--- src/rtl/key_debounce.sv ---
// rtl/key_debounce.sv - push-button synchroniser, debounce FSM, press pulse, pending flag and press counter
// Optional auto-repeat while held: define KEY_REPEAT_EN.
`timescale 1ns/1ps
module key_debounce #(
   parameter int DEBOUNCE_CYCLES = 500000,
   parameter int CNT_WIDTH       = 20,
   parameter int REPEAT_DELAY    = 10000000,
   parameter int REPEAT_PERIOD   = 2500000
) (
   input  logic       key_clk,
   input  logic       keyrst,
   input  logic       key_in,
   input  logic       key_clr,
   output logic       key_level,
   output logic       key_press,
   output logic       key_pending,
   output logic [7:0] key_count
);

   typedef enum logic [1:0] {IDLE, PRESS_WAIT, PRESSED, RELEASE_WAIT} state_t;

   localparam logic [CNT_WIDTH-1:0] CNT_LAST = CNT_WIDTH'(DEBOUNCE_CYCLES - 1);
   localparam logic [CNT_WIDTH-1:0] CNT_ONE  = CNT_WIDTH'(1);

   if (DEBOUNCE_CYCLES < 2 || (longint'(1) << CNT_WIDTH) <= longint'(DEBOUNCE_CYCLES) ||
       REPEAT_DELAY < 1 || REPEAT_PERIOD < 1) begin : g_bad_params
      $error("key_debounce: invalid parameter set");
   end

   state_t               r_state;
   logic                 r_s1;
   logic                 r_s2;
   logic [CNT_WIDTH-1:0] r_cnt;
   logic                 r_level;
   logic                 r_press;
   logic                 r_pending;
   logic [7:0]           r_count;
   logic                 w_rep_fire;

`ifdef KEY_REPEAT_EN
   localparam int REP_MAX = (REPEAT_DELAY > REPEAT_PERIOD) ? REPEAT_DELAY : REPEAT_PERIOD;
   localparam int REP_W   = $clog2(REP_MAX + 1);
   localparam logic [REP_W-1:0] REP_DELAY_LAST  = REP_W'(REPEAT_DELAY - 1);
   localparam logic [REP_W-1:0] REP_PERIOD_LAST = REP_W'(REPEAT_PERIOD - 1);

   logic [REP_W-1:0] r_rcnt;
   logic             r_rep_first;   // still timing the initial delay rather than the period

   assign w_rep_fire = (r_state == PRESSED) && r_s2 &&
                       (r_rcnt == (r_rep_first ? REP_DELAY_LAST : REP_PERIOD_LAST));

   always_ff @(posedge key_clk or posedge keyrst) begin
      if (keyrst) begin
         r_rcnt      <= '0;
         r_rep_first <= 1'b1;
      end else if (r_state != PRESSED || !r_s2) begin
         r_rcnt      <= '0;
         r_rep_first <= 1'b1;
      end else if (w_rep_fire) begin
         r_rcnt      <= '0;
         r_rep_first <= 1'b0;
      end else begin
         r_rcnt <= r_rcnt + 1'b1;
      end
   end
`else
   assign w_rep_fire = 1'b0;
`endif

   always_ff @(posedge key_clk or posedge keyrst) begin
      if (keyrst) begin
         r_s1      <= 1'b0;
         r_s2      <= 1'b0;
         r_state   <= IDLE;
         r_cnt     <= '0;
         r_level   <= 1'b0;
         r_press   <= 1'b0;
         r_pending <= 1'b0;
         r_count   <= 8'h00;
      end else begin
         r_s1    <= key_in;
         r_s2    <= r_s1;
         r_press <= 1'b0;
         case (r_state)
            IDLE: begin
               if (r_s2) begin
                  r_state <= PRESS_WAIT;
                  r_cnt   <= CNT_ONE;
               end else begin
                  r_cnt <= '0;
               end
            end
            PRESS_WAIT: begin
               if (!r_s2) begin
                  r_state <= IDLE;
                  r_cnt   <= '0;
               end else if (r_cnt == CNT_LAST) begin
                  r_state <= PRESSED;
                  r_level <= 1'b1;
                  r_press <= 1'b1;
                  r_cnt   <= '0;
               end else begin
                  r_cnt <= r_cnt + 1'b1;
               end
            end
            PRESSED: begin
               if (!r_s2) begin
                  r_state <= RELEASE_WAIT;
                  r_cnt   <= CNT_ONE;
               end else if (w_rep_fire) begin
                  r_press <= 1'b1;
               end
            end
            RELEASE_WAIT: begin
               if (r_s2) begin
                  r_state <= PRESSED;
                  r_cnt   <= '0;
               end else if (r_cnt == CNT_LAST) begin
                  r_state <= IDLE;
                  r_level <= 1'b0;
                  r_cnt   <= '0;
               end else begin
                  r_cnt <= r_cnt + 1'b1;
               end
            end
            default: begin
               r_state <= IDLE;
               r_cnt   <= '0;
            end
         endcase
         // Pending and count follow the registered pulse, so a clear in the pulse cycle loses to the set.
         if (r_press) begin
            r_pending <= 1'b1;
            r_count   <= r_count + 8'd1;
         end else if (key_clr) begin
            r_pending <= 1'b0;
         end
      end
   end

   assign key_level   = r_level;
   assign key_press   = r_press;
   assign key_pending = r_pending;
   assign key_count   = r_count;

endmodule

--- config.mk ---
export PLATFORM = ihp-sg13g2
export DESIGN_NAME = key_debounce
export DESIGN_NICKNAME = d
export VERILOG_FILES = /design/src/rtl/key_debounce.sv
export SDC_FILE = /design/constraint.sdc
export NUM_CORES = 1
export LEC_CHECK = 0
export BUFFER_PORTS_ARGS = -buffer_cell sg13g2_buf_2
export CAP_MARGIN = 20
export CORE_MARGIN = 20
export CORE_UTILIZATION = 38
export DETAILED_ROUTE_END_ITERATION = 12
export HOLD_SLACK_MARGIN = 0.12
export PLACE_DENSITY_LB_ADDON = 0.25
export SYNTH_ARGS = -nofsm -noshare
export SYNTH_HDL_FRONTEND = slang
export SYNTH_SLANG_ARGS = --single-unit
--- constraint.sdc ---
create_clock -name key_clk -period 4.05 [get_ports key_clk]
set_input_delay 0 -clock key_clk [delete_from_list [all_inputs] [get_ports key_clk]]
set_output_delay 0 -clock key_clk [all_outputs]
set_load 0.02 [all_outputs]
==> results of run 1 <==
## path summary, 6_finish.rpt
| path | from | to | cells past startpoint |
|---|---|---|---|
| worst min-delay path | r_s1 | r_s2 | 0 |
| min in group asynchronous | keyrst | key_count[7] | 3 |
| worst max register to register | r_cnt[0] | r_cnt[16] | 6 |
| max in group asynchronous | keyrst | r_cnt[3] | 5 |
| worst max-delay path | r_cnt[0] | r_cnt[16] | 6 |
| worst min register to register | r_s1 | r_s2 | 0 |
## critical path, delay by kind of cell, from the launching register on
kind / cells / cell delay [ns]
simple gates: 2 / 0.66
compound gates: 3 / 0.50
flops: 1 / 0.26
buf+inv: 1 / 0.23
## area by class of cell
type	count	share of cell area
multi-input cells	138	0.387
clock buffers	9	0.0366
inverters	12	0.0183
clock inverters	5	0.00763
repair buffers	27	0.0696
flip-flops and latches	35	0.480
## per-layer routing
metal	part of all wire	wire, um	up-vias	global-route usage
Metal3	0.48	2460	21	0.0761
Metal2	0.50	2570	640	0.100
Metal5	0	0	-	0
Metal1	-	-	757	-
Metal4	0.019	100	0	0
## where the power goes
part           switching, uW  internal (uW)
clock network           84.1           85.0
logic                   10.2           6.34
registers               2.17            468
total                   96.5            559
## kinds of logic after synthesis
family | count (synthesis) | synth area share
and+or+nand+nor | 84 | 0.239
AOI/OAI and AO/OA | 40 | 0.124
DFF | 35 | 0.530
buffers and inverters | 18 | 0.0432
xor gates and xnor gates | 13 | 0.0583
muxes | 1 | 0.00561
## through the flow
stage | cell area, um2 | hold WS [ns] | setup WS [ns] | cells
floorplan | 3240 | 0.0322 | 2.74 | 191
global placement | 3360 | 0.0913 | 2.42 | 209
detailed placement | 3360 | 0.0910 | 2.35 | 209
CTS | 3570 | 0.198 | 2.33 | 226
global route | 3570 | 0.205 | 2.20 | 226
finish | 3570 | 0.196 | 2.30 | 226
## state kept, by name, summed over array words and instances (netlist names)
| register | flops |
|---|---|
| key_press | 1 |
| key_level | 1 |
| r_state | 2 |
| key_count | 8 |
| r_cnt | 20 |
| key_pending | 1 |
| r_s1 | 1 |
| r_s2 | 1 |
## cells in the final DEF, fill, tap and decap left out, drive strengths merged
cell / instances
dfrbpq: 35
mux2: 1
a22oi: 3
nor2: 6
xnor2: 5
o21ai: 25
nor3: 6
a21oi: 3
nand2b: 7
nor4: 7
dlygate4sd3: 3
and2: 6
buf: 33
or4: 4
nand4: 6
nand3: 10
xor2: 8
or2: 2
nand2: 27
and4: 1
and3: 2
a21o: 9
inv: 17
==> metrics.txt, run 1 <==
clock root cell=buf_4; Synth Register Bits=35; Core ar.=0.00797 mm2; DRT Wirelength=5.14 mm; R2R setup slack=2.30 ns; drt first pass iters=4; Nets=227; most frequent CP cell=o21ai_1; synthesized net count=195; die area=0.0175 mm2; Initial Utilization=0.406; worst vdd ir=1240 uV; clock sink count=35; CP max FO=8; largest net degree at the start of global routing=9; PwrDens=184 mW/mm2; clk_skew=0.00732 ns; synth cell count leaders=dfrbpq_1, nand2_1, o21ai_1; unrepaired setup endpoints after global routing=false; count leader, synth=dfrbpq_1; Design Power=656 uW; sequential cell area=0.00171 mm2; register area share after synthesis=0.530; Final Core Density=0.448; chip width=132 um; cell row count=23; postcts setup bufs=0; initial antenna violation count=0; die height=132 um; Distinct cells, synth=27; warning count from the yosys run=1; max_slew headroom=0.831; first-pass GRT wire length=8.37 mm; Post-Synthesis Cells=191; Lkg Pwr=0.288 uW; io pins=15; Final Hold Viols=0; Vias/cell=6.27; Tmin final=1.75 ns; Worst Tran Pin Value=0.424 ns; Antenna Diode Count=0; Synth area leaders=dfrbpq_1, o21ai_1, nand2_1, xor2_1, a21o_1; ys flop type=dfrbpq_1; Total GRT Usage=0.0434; multi-input logic area=0.00138 mm2; count of pins over their slew limit=0; GR Overflow Total=0; largest stage delay on the critical path=0.35 ns; Tcrit/Tclk final=0.431; Worst Path Arrival=1.86 ns; Final Wtd Congestion=0.476; worst path cell trace=nand4_1 > or4_1 > o21ai_1 > buf_1 > o21ai_1 > a21o_1; mapped cell area=0.00324 mm2; DRT antenna net count=0; H-tree Lvls=3; Layout area overhead=10.3%; Tapcells=0; drc violations=0; Avg Cell Area, Syn=16.9 um2; Setup Total Neg Slack=0 ns; CTS clock-pin slew for the worst setup and hold paths=0.04 ns; f_max=572 MHz; CTS tree=done; CTS Hold Buffers Added=3; status=completed; via total after detailed routing=1418; post-synth top area share=0.530; layout cell share with drive strength beyond 1=0.115; PortBufs=14; Initial DRC Count=50; critical path type=reg -> reg; Fillers=483; CTS max path bufs=2; Synth area leader=dfrbpq_1; Post-DP HPWL=3.72 mm; Final Setup Violations=0; CP max stage cell=nand4_1; cts repair resizes=0; CP required=4.16 ns; Worst Setup End Kind=flip-flop; max-fanout violation count=0; Clock Latency Late Sink=0.23 ns; Worst Hold Class=reg -> reg; DR WL/cell=22.7 um; max-cap violations=0; CP Launch Type=flip-flop; vias in the first global route=1443; TritonCTS Buffers=9
Power figures use the tool's default switching activity.
==> run 2, diff against run 1 <==
==> constraint.sdc (replaced) <==
create_clock -name key_clk -period 1.7 [get_ports key_clk]
set_input_delay 0 -clock key_clk [delete_from_list [all_inputs] [get_ports key_clk]]
set_output_delay 0 -clock key_clk [all_outputs]
set_load 0.02 [all_outputs]
==> metrics.txt, run 2 (same netlist as run 1, synthesis figures left out) <==
Layout area overhead=11.4%; Tcrit/Tclk final=0.838 (+0.407); multi-input logic area=0.00138 mm2 (unchanged); PortBufs=14 (unchanged); Final Hold Viols=0 (unchanged); max-cap violations=0 (unchanged); Post-DP HPWL=3.76 mm (+1.1%); clock sink count=35 (unchanged); Nets=232 (+2.2%); buffer and inverter count on the worst path=1 (unchanged); postcts setup bufs=0 (unchanged); first-pass GRT wire length=8.44 mm (+0.78%); unrepaired setup endpoints after global routing=false; Final Setup Violations=0 (unchanged); CTS clock-pin slew for the worst setup and hold paths=0.04 ns (about the same); Most flops, register=r_cnt; CP max stage cell=or4_1; layout cell share with drive strength beyond 1=0.117 (+0.00184); Initial DRC Count=47 (-6.0%); TritonCTS Buffers=9 (unchanged); drc violations=0 (unchanged); Worst Tran Pin Value=0.342 ns (-0.0816 ns); max-fanout violation count=0 (unchanged); DRT antenna net count=0 (unchanged); worst vdd ir=3050 uV (+150%); Antenna Diode Count=0 (unchanged); max_slew headroom=0.864 (+0.0326); clk_skew=0.00391 ns (-0.00340 ns); via total after detailed routing=1399 (-1.3%); CP required=1.81 ns (-2.35 ns); CTS Hold Buffers Added=3 (unchanged); DRT Wirelength=5.19 mm (+1.1%); max reg flops=20 (unchanged); io pins=15 (unchanged); critical path type=reg -> reg; Vias/cell=6.06 (-3.5%); Finished Cell Area=0.00361 mm2 (+1.1%); die height=132 um (unchanged); clock root cell=buf_4; largest stage delay on the critical path=0.28 ns (-0.07 ns); Tapcells=0 (unchanged); critical path's top delay family=simple AND/OR/NAND/NOR gates; Fillers=490 (+1.4%); most frequent CP cell=o21ai_1; most frequent cells in the layout=dfrbpq_1, nand2_1, o21ai_1, inv_1, buf_2; Design Power=1560 uW (+140%); placed instance area=0.00340 mm2 (+1.1%); Total GRT Usage=0.0434 (unchanged); drt first pass iters=4 (unchanged); Worst Hold Class=reg -> reg; Final Wtd Congestion=0.480 (+0.99%); largest net degree at the start of global routing=9 (unchanged); count of pins over their slew limit=0 (unchanged); H-tree Lvls=3 (unchanged); worst path cell trace=nand4_1 > or4_1 > o21ai_1 > buf_1 > o21ai_1 > a21o_1; DR WL/cell=22.5 um (-1.1%); f_max=702 MHz (+23%); GR Overflow Total=0 (unchanged); sequential cell area=0.00171 mm2 (unchanged); initial antenna violation count=0 (unchanged); die area=0.0175 mm2 (unchanged); Initial Utilization=0.406 (unchanged); Worst Path Arrival=1.54 ns (-0.32 ns); Setup Total Neg Slack=0 ns (unchanged); Worst Setup End Kind=flip-flop; vias in the first global route=1431 (-0.83%); Clock Latency Late Sink=0.23 ns (about the same); cell row count=23 (unchanged); chip width=132 um (unchanged); PwrDens=432 mW/mm2 (+140%); Lkg Pwr=0.286 uW (-0.88%); CP max FO=8 (unchanged); cts repair resizes=0 (unchanged); commonest non-fill, non-tap cell in the layout=dfrbpq_1; Core ar.=0.00797 mm2 (unchanged); Tmin final=1.42 ns (-0.323 ns); CP Launch Type=flip-flop; CTS tree=done; CTS max path bufs=2 (unchanged); status=completed
[run 2: metrics by stage]
stage | utilization | worst slack (ns) | cells | hold WS (ns)
floorplan | - | 0.393 | 191 | 0.0322
global route | 0.453 | 0.107 | 231 | 0.209
finish | 0.453 | 0.275 | 231 | 0.197
CTS | 0.453 | 0.268 | 231 | 0.198
detailed placement | 0.427 | 0.309 | 214 | 0.0911
global placement | 0.427 | 0.351 | 214 | 0.0913
[run 2: cell type report]
| cell class | count | share of cell area |
|---|---|---|
| inverters | 12 | 0.0181 |
| clock buffers | 9 | 0.0362 |
| repair buffers | 32 | 0.0795 |
| flip-flops and latches | 35 | 0.475 |
| clock inverters | 5 | 0.00755 |
| multi-input cells | 138 | 0.383 |
[run 2: worst reg2reg max path, stage by stage, from the launching register on]
cell and delay, ns:
dfrbpq_1 0.26, nand4_1 0.23, or4_1 0.28, o21ai_1 0.14, buf_1 0.19, o21ai_1 0.10
a21o_1 0.12
[run 2: final timing paths]
| check | to | slack (ns) | cells after the start | startpoint |
|---|---|---|---|---|
| setup reg to reg | r_cnt[15] | 0.28 | 6 | r_cnt[0] |
| hold / removal | r_s2 | 0.20 | 0 | r_s1 |
| hold reg to reg | r_s2 | 0.20 | 0 | r_s1 |
| max in group asynchronous | r_s2 | 0.75 | 5 | keyrst |
| min in group asynchronous | r_cnt[16] | 0.44 | 3 | keyrst |
| setup / recovery | r_cnt[15] | 0.28 | 6 | r_cnt[0] |
[run 2: report_power, final]
group	internal, uW	switching [uW]	total (uW)
registers	1120	5.13	1120
logic	15.7	24.8	40.5
clock network	202	195	398
total	1330	225	1560
[run 2: layer usage]
metal | track usage | vias up | wire length (um)
Metal1 | - | 769 | -
Metal2 | 0.102 | 624 | 2680
Metal3 | 0.0747 | 6 | 2470
Metal4 | 0 | 0 | 36
Metal5 | 0 | - | 0
==> run 3, diff against run 2 <==
==> constraint.sdc (replaced) <==
create_clock -name key_clk -period 1.2 [get_ports key_clk]
set_input_delay 0 -clock key_clk [delete_from_list [all_inputs] [get_ports key_clk]]
set_output_delay 0 -clock key_clk [all_outputs]
set_load 0.02 [all_outputs]
==> metrics.txt, run 3 (same netlist as run 1, synthesis figures left out) <==
CTS clock-pin slew for the worst setup and hold paths=0.04 ns (about the same); R2R Path Start=r_cnt[10]; largest net degree at the start of global routing=9 (unchanged); WHS=0.141 ns (-0.0560 ns); Final Wtd Congestion=0.486 (+1.1%); layout cell share with drive strength beyond 1=0.168 (+0.0510); PortBufs=14 (unchanged); CP Launch Type=flip-flop; H-tree Lvls=3 (unchanged); Worst Tran Pin Value=0.248 ns (-0.0938 ns); Core ar.=0.00797 mm2 (unchanged); Most flops, register=r_cnt; Clock Latency Late Sink=0.22 ns (about the same); WL Metal4=178 um (+390%); Final Setup Violations=6 (+6); CP required=1.31 ns (-0.50 ns); critical path type=reg -> reg; violated checks=negative setup slack; highest metal used=Metal4; max-cap violations=0 (unchanged); die area=0.0175 mm2 (unchanged); max_slew headroom=0.901 (+0.0374); Nets=267 (+15%); max reg flops=20 (unchanged); Initial Utilization=0.406 (unchanged); Setup Total Neg Slack=-0.198 ns (-0.198 ns); CP startpoint=r_cnt[10]; Antenna Diode Count=0 (unchanged); TritonCTS Buffers=9 (unchanged); Reg2Reg Depth=6 (unchanged); Worst Path Arrival=1.36 ns (-0.18 ns); chip width=132 um (unchanged); Initial DRC Count=78 (+66%); worst vdd ir=3120 uV (+2.2%); clock sink count=35 (unchanged); initial antenna violation count=0 (unchanged); Finished Cell Area=0.00394 mm2 (+9.3%); CP endpoint=r_cnt[15]; R2R setup slack=-0.06 ns (-0.33 ns); Final Hold Viols=0 (unchanged); vias in the first global route=1618 (+13%); Metal2 Wirelength=2.98 mm (+11%); Tapcells=0 (unchanged); max-fanout violation count=0 (unchanged); placed instance area=0.00364 mm2 (+6.9%); cell row count=23 (unchanged); Tcrit/Tclk final=1.05 (+0.208); CP max FO=8 (unchanged); DR WL/cell=21.4 um (-4.9%); Metal3 wire length=2.57 mm (+4.0%); DRT Wirelength=5.73 mm (+10%); reg2reg end=r_cnt[15]; status=finished, violations left; Layout area overhead=21.7%; commonest non-fill, non-tap cell in the layout=buf_1; first-pass GRT wire length=9.52 mm (+13%); Vias/cell=5.92 (-2.2%); Final WS setup=-0.0559 ns (-0.331 ns); DRT antenna net count=0 (unchanged); unrepaired setup endpoints after global routing=true; CTS max path bufs=2 (unchanged); drc violations=0 (unchanged); Worst Hold Class=in -> async; via total after detailed routing=1587 (+13%); GR Overflow Total=0 (unchanged); drt first pass iters=4 (unchanged); f_max=796 MHz (+13%); Tmin final=1.26 ns (-0.169 ns); Total GRT Usage=0.0484 (+0.00499); Fillers=480 (-2.0%); most frequent cells in the layout=buf_1, dfrbpq_1, nand2_1, o21ai_1, buf_2; Post-DP HPWL=4.26 mm (+13%); clk_skew=0.00689 ns (+0.00298 ns); Lkg Pwr=0.267 uW (-6.6%); die height=132 um (unchanged); clock root cell=buf_4; PwrDens=568 mW/mm2 (+31%); count of pins over their slew limit=0 (unchanged); CTS tree=done; io pins=15 (unchanged); Worst Setup End Kind=flip-flop
-- run 3: report_power, final --
group / internal, uW / switching (uW)
Clock: 306 / 281
Sequential: 1580 / 4.73
Combinational: 24.4 / 40.6
-- run 3: final cells by class --
class,instances,area (um2),area share
Multi-Input combinational cell,138,1410,0.358
Inverter,12,65.3,0.0166
Sequential cell,35,1730,0.438
Clock inverter,5,27.2,0.00691
Timing Repair Buffer,67,566,0.144
Clock buffer,11,145,0.0368
-- run 3: worst min path at each step --
stage                       from            to  cells past startpoint
after floorplan           key_in          r_s1                      0
after global placement    key_in          r_s1                      1
after detailed placement  key_in          r_s1                      1
after CTS                 keyrst  key_count[7]                      2
after global routing      keyrst  key_count[7]                      2
final                     keyrst     key_press                      2
-- run 3: critical path, stage by stage (launching register included) --
cell and delay (ns):
dfrbpq_2 0.19, or4_1 0.22, or4_1 0.23, o21ai_1 0.14
buf_2 0.16, o21ai_1 0.09, a21o_1 0.12
-- run 3: routing by layer --
layer   vias to the layer above  global-route usage
Metal1                      847                   -
Metal2                      714               0.119
Metal3                       26              0.0781
Metal4                        0             0.00188
Metal5                        -                   0
-- run 3: metrics by stage --
stage,power (uW),util,worst slack (ns),cells
after CTS,2260,0.485,-0.0477,263
after global placement,1660,0.456,0.00499,243
after floorplan,1640,-,-0.0354,191
after detailed placement,1670,0.456,-0.0525,243
final,2240,0.494,-0.0559,268
after global routing,2310,0.494,-0.134,268
-- run 3: repair_timing --
action                                  4_1_cts  5_1_grt
setup buffers                                 2        6
pin swaps                                     8       20
endpoints found under the setup margin        6       14
gates resized for setup                       1        8
hold buffers                                  2        0
endpoints found under the hold margin         2        0
